$ cat src/rtl/tensor_operand_sequencer.sv
// Runs one D = A*B + C on the tensor core: fetch A/B/C rows, launch, capture D, write D rows back.
// Latency: 1 + 6*SIZE cycles from accept to launch with zero-wait memory; then core time, SIZE write cycles, done.
// Backpressure: single outstanding read; read and write requests hold address/data stable until accepted.
module tensor_operand_sequencer #(
    parameter int DATA_WIDTH = 16,
    parameter int ACC_WIDTH  = 32,
    parameter int SIZE       = 4,
    parameter int ADDR_WIDTH = 16
) (
    input  logic                               clk,
    input  logic                               rst,
    input  logic                               req_valid,
    output logic                               req_ready,
    input  logic [ADDR_WIDTH-1:0]              req_addr_a,
    input  logic [ADDR_WIDTH-1:0]              req_addr_b,
    input  logic [ADDR_WIDTH-1:0]              req_addr_c,
    input  logic [ADDR_WIDTH-1:0]              req_addr_d,
    output logic                               rd_req_valid,
    input  logic                               rd_req_ready,
    output logic [ADDR_WIDTH-1:0]              rd_req_addr,
    input  logic                               rd_resp_valid,
    input  logic [SIZE*ACC_WIDTH-1:0]          rd_resp_data,
    output logic                               wr_valid,
    input  logic                               wr_ready,
    output logic [ADDR_WIDTH-1:0]              wr_addr,
    output logic [SIZE*ACC_WIDTH-1:0]          wr_data,
    output logic                               core_valid_in,
    output logic signed [DATA_WIDTH-1:0]       core_matrix_a [SIZE][SIZE],
    output logic signed [DATA_WIDTH-1:0]       core_matrix_b [SIZE][SIZE],
    output logic signed [ACC_WIDTH-1:0]        core_matrix_c [SIZE][SIZE],
    input  logic                               core_valid_out,
    input  logic signed [ACC_WIDTH-1:0]        core_matrix_d [SIZE][SIZE],
    output logic                               busy,
    output logic                               done
);
    localparam int            RW       = (SIZE > 1) ? $clog2(SIZE) : 1;
    localparam logic [RW-1:0] LAST_ROW = RW'(SIZE - 1);
    localparam logic [1:0]    SEL_A    = 2'd0;
    localparam logic [1:0]    SEL_B    = 2'd1;
    localparam logic [1:0]    SEL_C    = 2'd2;

    typedef enum logic [2:0] {
        IDLE,
        RD_REQ,
        RD_WAIT,
        FIRE,
        WAIT_CORE,
        WR,
        DONE
    } state_t;

    state_t                      state;
    logic [ADDR_WIDTH-1:0]       base_a, base_b, base_c, base_d;
    logic [1:0]                  mat_sel;
    logic [RW-1:0]               row;
    logic signed [ACC_WIDTH-1:0] mat_d [SIZE][SIZE];

    logic [RW-1:0]               row_inc;
    logic [RW-1:0]               next_row;
    logic [1:0]                  next_sel;
    logic [ADDR_WIDTH-1:0]       next_base;
    logic [ADDR_WIDTH-1:0]       next_rd_addr;
    logic                        last_read;

    // Next read position is precomputed so rd_req_addr can be registered on the RD_WAIT -> RD_REQ step.
    always_comb begin
        row_inc   = row + 1'b1;
        last_read = (mat_sel == SEL_C) && (row == LAST_ROW);
        next_row  = (row == LAST_ROW) ? '0 : row_inc;
        next_sel  = (row == LAST_ROW) ? mat_sel + 2'd1 : mat_sel;
        case (next_sel)
            SEL_A:   next_base = base_a;
            SEL_B:   next_base = base_b;
            default: next_base = base_c;
        endcase
        next_rd_addr = next_base + ADDR_WIDTH'(next_row);
    end

    always_ff @(posedge clk or posedge rst) begin
        if (rst) begin
            state         <= IDLE;
            req_ready     <= 1'b1;
            busy          <= 1'b0;
            done          <= 1'b0;
            rd_req_valid  <= 1'b0;
            rd_req_addr   <= '0;
            wr_valid      <= 1'b0;
            wr_addr       <= '0;
            wr_data       <= '0;
            core_valid_in <= 1'b0;
            base_a        <= '0;
            base_b        <= '0;
            base_c        <= '0;
            base_d        <= '0;
            mat_sel       <= SEL_A;
            row           <= '0;
            for (int i = 0; i < SIZE; i++) begin
                for (int j = 0; j < SIZE; j++) begin
                    core_matrix_a[i][j] <= '0;
                    core_matrix_b[i][j] <= '0;
                    core_matrix_c[i][j] <= '0;
                    mat_d[i][j]         <= '0;
                end
            end
        end else begin
            core_valid_in <= 1'b0;
            done          <= 1'b0;
            case (state)
                IDLE: begin
                    if (req_valid) begin
                        base_a       <= req_addr_a;
                        base_b       <= req_addr_b;
                        base_c       <= req_addr_c;
                        base_d       <= req_addr_d;
                        mat_sel      <= SEL_A;
                        row          <= '0;
                        rd_req_valid <= 1'b1;
                        rd_req_addr  <= req_addr_a;
                        req_ready    <= 1'b0;
                        busy         <= 1'b1;
                        state        <= RD_REQ;
                    end
                end
                RD_REQ: begin
                    if (rd_req_ready) begin
                        rd_req_valid <= 1'b0;
                        state        <= RD_WAIT;
                    end
                end
                RD_WAIT: begin
                    if (rd_resp_valid) begin
                        for (int j = 0; j < SIZE; j++) begin
                            case (mat_sel)
                                SEL_A:   core_matrix_a[row][j] <= rd_resp_data[j*DATA_WIDTH +: DATA_WIDTH];
                                SEL_B:   core_matrix_b[row][j] <= rd_resp_data[j*DATA_WIDTH +: DATA_WIDTH];
                                default: core_matrix_c[row][j] <= rd_resp_data[j*ACC_WIDTH +: ACC_WIDTH];
                            endcase
                        end
                        if (last_read) begin
                            core_valid_in <= 1'b1;
                            state         <= FIRE;
                        end else begin
                            row          <= next_row;
                            mat_sel      <= next_sel;
                            rd_req_addr  <= next_rd_addr;
                            rd_req_valid <= 1'b1;
                            state        <= RD_REQ;
                        end
                    end
                end
                FIRE: begin
                    state <= WAIT_CORE;
                end
                WAIT_CORE: begin
                    if (core_valid_out) begin
                        for (int i = 0; i < SIZE; i++) begin
                            for (int j = 0; j < SIZE; j++) begin
                                mat_d[i][j] <= core_matrix_d[i][j];
                            end
                        end
                        for (int j = 0; j < SIZE; j++) begin
                            wr_data[j*ACC_WIDTH +: ACC_WIDTH] <= core_matrix_d[0][j];
                        end
                        wr_addr  <= base_d;
                        wr_valid <= 1'b1;
                        row      <= '0;
                        state    <= WR;
                    end
                end
                WR: begin
                    if (wr_ready) begin
                        if (row == LAST_ROW) begin
                            wr_valid <= 1'b0;
                            done     <= 1'b1;
                            state    <= DONE;
                        end else begin
                            row     <= row_inc;
                            wr_addr <= base_d + ADDR_WIDTH'(row_inc);
                            for (int j = 0; j < SIZE; j++) begin
                                wr_data[j*ACC_WIDTH +: ACC_WIDTH] <= mat_d[row_inc][j];
                            end
                        end
                    end
                end
                DONE: begin
                    req_ready <= 1'b1;
                    busy      <= 1'b0;
                    state     <= IDLE;
                end
                default: begin
                    state <= IDLE;
                end
            endcase
        end
    end

endmodule

$ cat config.mk
export PLATFORM = asap7
export DESIGN_NAME = tensor_operand_sequencer
export DESIGN_NICKNAME = d
export VERILOG_FILES = /design/src/rtl/tensor_operand_sequencer.sv
export SDC_FILE = /design/constraint.sdc
export NUM_CORES = 2
export LEC_CHECK = 0
export BUFFER_PORTS_ARGS = -buffer_cell BUFx4_ASAP7_75t_R
export CAP_MARGIN = 20
export CELL_PAD_IN_SITES_DETAIL_PLACEMENT = 0
export CELL_PAD_IN_SITES_GLOBAL_PLACEMENT = 1
export CORE_MARGIN = 1
export CORE_UTILIZATION = 30
export CORNER = TC
export CTS_CLUSTER_DIAMETER = 8
export DETAILED_ROUTE_END_ITERATION = 12
export PLACE_DENSITY_LB_ADDON = 0.1
export SYNTH_ARGS = -nofsm -noshare
export SYNTH_HDL_FRONTEND = slang
export SYNTH_SLANG_ARGS = --single-unit
$ cat constraint.sdc
# times in ps, capacitances in fF
create_clock -name clk -period 7710 [get_ports clk]
set_input_delay 1542 -clock clk [delete_from_list [all_inputs] [get_ports clk]]
set_output_delay 1542 -clock clk [all_outputs]
set_load 5 [all_outputs]
Word-level counts from Yosys, hierarchy flattened
Index checks and enable logic that the tools add are counted.
{"block": "op_classes", "reduce_logical": 21, "mul": 0, "n_div": 0, "order_cmp": 3, "mux": 112, "eq_ne": 18, "shifts": 0, "n_bitwise": 2, "n_addsub": 4}
{"cell": "2-to-1 mux 256 bit", "count": 20}
{"cell": "2-to-1 mux 512 bit", "count": 10}
{"cell": "bitwise mux 256 bit", "count": 8}
{"cell": "bitwise mux 512 bit", "count": 4}
{"cell": "demux 128 bit (select 2 bit)", "count": 4}
{"cell": "2-to-1 mux 128 bit", "count": 6}
{"cell": "demux 64 bit (select 2 bit)", "count": 4}
{"cell": "binary-select mux 128 bit (select 2 bit)", "count": 1}
{"cell": "one-hot mux 128 bit (2 select lines)", "count": 1}
{"cell": "2-to-1 mux 64 bit", "count": 2}
{"cell": "2-to-1 mux 16 bit", "count": 7}
{"cell": "2-to-1 mux 96 bit", "count": 1}
{"cell": "one-hot mux 16 bit (2 select lines)", "count": 3}
{"cell": "2-to-1 mux 32 bit", "count": 2}
{"cell": "2-to-1 mux 48 bit", "count": 1}
{"cell": "adder 16 x 2 -> 16 bit", "count": 2}
{"cell": "2-to-1 mux 2 bit", "count": 11}
{"cell": "2-to-1 mux 3 bit", "count": 6}
{"cell": "one-hot mux 3 bit (6 select lines)", "count": 1}
{"cell": "inequality test 2 bit, second input constant", "count": 8}
{"cell": "2-to-1 mux 1 bit", "count": 14}
{"cell": "AND reduction 4 bit", "count": 3}
{"cell": "== test 3 bit, second input constant", "count": 3}
{"cell": "one-hot mux 2 bit (4 select lines)", "count": 1}
{"cell": "other kinds (22)", "count": 37}
{"block": "word_totals", "wordCells": 240, "latchBits": 0, "input_bits": 711, "rom_bits": 0, "mem_bits_rw": 0, "regBits": 1773, "memories": 0}

Longest topological paths before layout
{"block": "logic_depth", "depth_word": 19, "mapped_depth": 17, "depth_no_buf": 12}

Worst setup path after synthesis
No wires, ideal clock.
{"block": "synth_path", "path_type": "input to register", "start": "in core_valid_out", "end": "reg wr_addr[10]", "setup_ps": 21.0, "required_time_ps": 7689.0, "slack_ps": 5916.4, "arrival_time_ps": 1772.6, "cell_stages": 8, "path_buffers": 3, "path_cell_list": "AND2x2 AO21x1 OA211x2 BUFx2 INVx1 BUFx2 BUFx2 AO22x1"}
{"block": "synth_via", "elab_chain_cells": 2}
{"element": "from (decl)", "line": "31", "rtl": "input logic core_valid_out,"}
{"element": "inequality test 2 bit (no source line)"}
{"element": "AND reduction 4 bit (no source line)"}
{"element": "to (signal assigned)", "line": "164", "rtl": "wr_addr <= base_d;"}
{"element": "to (signal assigned)", "line": "178", "rtl": "wr_addr <= base_d + ADDR_WIDTH'(row_inc);"}
{"element": "to (decl)", "line": "25", "rtl": "output logic [ADDR_WIDTH-1:0] wr_addr,"}
Every way passes these cells.
A chain may end at the register's enable or synchronous reset.

Final worst setup path
{"block": "layout_path", "start": "in core_valid_out", "end": "reg mat_d[306] in the netlist's numbering"}
{"block": "layout_via", "elab_chain_cells": 1}
{"element": "AND reduction 2 bit (no source line)"}
{"element": "to (signal, indexed assignment)", "line": "158", "rtl": "mat_d[i][j] <= core_matrix_d[i][j];"}
{"element": "to (decl)", "line": "56", "rtl": "logic signed [ACC_WIDTH-1:0] mat_d [SIZE][SIZE];"}
Every way passes these cells.

==> flow_metrics.tcl <==
set metrics [dict create \
    outcome "finished, violations left" \
    failed_checks "max-slew violations" \
    cts_tree "built" \
    drv_cap 0 \
    whs_endpoint "rd_req_addr[2]$_DFFE_PP0P_" \
    drive_gt1_share_pct 41.2 \
    portBuffers 1900 \
    drv_slew 20 \
    die_area_sq_um 4290 \
    reg2reg_depth 8 \
    grt_pass1_vias 78600 \
    synthToLayoutAreaGrowth_pct 29.9 \
    max-slew-margin-rel_pct -2.78 \
    antenna_left 0 \
    num_vias 93100 \
    n_antenna_cell 0 \
    cts_resized 0 \
    overflow 0 \
    hpwlAfterDp_microns 34700 \
    fin_util_pct 39.0 \
    dpl_cell_area_sq_um 1470 \
    setup_viol 0 \
    cp_max_fo 98 \
    fin_nets 12400 \
    cts_htree_levels 4 \
    fp.dieW_microns 65.5 \
    syn_inst 8290 \
    powerDensity_nw_per_um2 933 \
    numCtsBuffers 170 \
    fp-row-count 235 \
    nFillCells 20100 \
    clock_sinks 1773 \
    ys_ff_latch 1773 \
    worstSetupEndpointType "flip-flop" \
    final_area_sq_um 1570 \
    start_kind "primary input" \
    rsz0062_at_grt "false" \
    ir_drop_v 0.000293 \
    crit_arrival_ps 2131 \
    clk_latency_ps 135 \
    synth_cell_types 36 \
    grt_max_degree 144 \
    dp_cells 12200 \
    crit-reg2reg-launch "state[1]$_DFFE_PP0P_" \
    wl_microns 48200 \
    fin_cells 12500 \
    hp-start "rd_req_addr[2]$_DFFE_PP0P_" \
    cts_setup_buffers 0 \
    fin_setup_tns_ps 0 \
    start_util_pct 30.1 \
    synth_area_sq_um 1210 \
    core_sq_um 4030 \
    grt.total_usage_pct 12.9 \
    p_leak_nw 1350 \
    critPathKind "in2reg" \
    skew_ps 13.6 \
    r2r_slack_ps 6945 \
    fin_crit_ps 2029 \
    route.detailed.drc 0 \
    first_pass_iters 7 \
    clkSlewWorstSetupHoldPaths_ps 13 \
    gp_congestion 0.599 \
    hold_depth 1 \
    reg2reg_to "core_matrix_a[53]$_DFFE_PP0P_" \
    holdBufCountCts 0 \
    hold_class "reg2reg" \
    synth.avg_cell_area_sq_um 0.146 \
    die_h_microns 65.5 \
    drt-initial-drc-count 1996 \
    ys_seq_area_share_pct 55.5 \
    ios 1901 \
    p_total_w 0.00147 \
    required_ps 7812 \
    worst_pin_slew_ps 329 \
    clock_path_buffers 4 \
    root_buffer "BUFx16f" \
    grt_pass1_wl_microns 63900 \
    final_hold_viol_count 0 \
    clock.fmax_mhz 493 \
    vias_per_cell 7.45 \
    period_share_pct 26.3 \
    yosys_warnings 1 \
    wl_per_cell_microns 3.86 \
]
worst max path at each step:
stage | from | endpoint | slack (ps) | cells after the start
floorplan | rst | req_ready$_DFFE_PP1P_ | 2802 | 1
finish | core_valid_out | mat_d[306]$_DFFE_PP0P_ | 5681 | 7
CTS | core_valid_out | mat_d[335]$_DFFE_PP0P_ | 5711 | 7
global placement | core_valid_out | mat_d[334]$_DFFE_PP0P_ | 5570 | 7
global route | core_valid_out | mat_d[67]$_DFFE_PP0P_ | 5667 | 7
detailed placement | core_valid_out | mat_d[206]$_DFFE_PP0P_ | 5556 | 7
registers in the layout, indices dropped and copies added, names as in the netlist:
| signal | cells |
|---|---|
| wr_data | 128 |
| row | 2 |
| done | 1 |
| core_matrix_b | 256 |
| core_valid_in | 1 |
| req_ready | 1 |
| wr_addr | 16 |
| rd_req_valid | 1 |
| base_c | 16 |
| mat_sel | 2 |
| base_b | 16 |
| busy | 1 |
| base_d | 16 |
| rd_req_addr | 16 |
| wr_valid | 1 |
| mat_d | 512 |
| state | 3 |
| base_a | 16 |
| core_matrix_a | 256 |
| core_matrix_c | 512 |
synth_stat cells (all sizes together):
cell / count / share of area (%)
AOI22: 2 / 0.024
OR2: 392 / 2.8
OA21: 1513 / 13
INV: 1468 / 5.3
OR4: 21 / 0.18
TIEHI: 1 / 0.0036
FA: 2 / 0.034
AND5: 3 / 0.029
OA222: 4 / 0.058
AO31: 1 / 0.019
OR3: 157 / 1.1
XNOR2: 6 / 0.079
XOR2: 16 / 0.21
AND3: 18 / 0.13
OA221: 9 / 0.17
NAND3: 1 / 0.013
BUF: 623 / 3.8
AO221: 11 / 0.13
OAI21: 17 / 0.16
AOI21: 4 / 0.039
NOR3: 1 / 0.024
NOR2: 18 / 0.13
OA211: 398 / 3.8
AO211: 12 / 0.23
AND2: 150 / 1.1
NAND2: 1102 / 8.0
AO22: 3 / 0.033
DFFASRHQN: 1773 / 56
OA33: 2 / 0.024
AO21: 560 / 4.0
OR5: 2 / 0.019
stage by stage:
step | setup WS [ps] | hold slack (ps)
floorplan | 2802 | 54.8
global placement | 5570 | 56.9
detailed placement | 5556 | 57.5
CTS | 5711 | 57.3
global route | 5667 | 58.5
finish | 5681 | 57.0
area by class of cell:
class / instances / area (sq um) / area share [%]
repair buffers: 2027 / 210 / 13.4
multi-input cells: 4425 / 429 / 27.2
clock inverters: 114 / 21.4 / 1.36
well taps: 707 / 20.6 / 1.31
clock buffers: 199 / 77.8 / 4.95
inverters: 1468 / 64.4 / 4.10
tie cells: 1773 / 77.6 / 4.93
flip-flops and latches: 1773 / 672 / 42.7
worst max-delay path, cell delays in order:
cell	delay, ps
BUFx4	22
AND2x2	48
NAND2x2	84
BUFx3	87
BUFx6f	62
BUFx3	118
OA21x2	48
where the power goes:
group | total (W) | internal [W] | switching, W
sequential | 0.000462 | 0.000407 | 0.0000549
clock | 0.000376 | 0.000238 | 0.000137
combinational | 0.000630 | 0.000298 | 0.000331
total | 0.00147 | 0.000943 | 0.000523
cells by family after synthesis:
family,synth area share (%)
compound gates,21.5
xor+xnor,0.291
fa+ha+maj,0.0337
buf+inv,9.10
flops,55.5
other cells,0.00361
simple gates,13.5
cell usage in the layout, fill, tap and decap left out, types with 150 or more instances in the layout:
master       instances
BUFx4             1900
DFFASRHQNx1       1773
TIEHIx1           1773
OA21x2            1513
INVx1             1463
NAND2x1           1101
AO21x1             560
OA211x2            398
OR2x2              392
BUFx24             165
OR3x1              157
AND2x2             150
layer usage:
layer | track usage (%) | routed length (microns) | vias to the layer above
M7 | 0 | 0 | -
M6 | 0.00287 | 24 | 0
M5 | 4.23 | 2830 | 14
M4 | 7.02 | 6260 | 1448
M3 | 24.6 | 21800 | 6061
M2 | 27.9 | 17300 | 54500
M1 | - | - | 31100
Power figures use the tool's default switching activity.
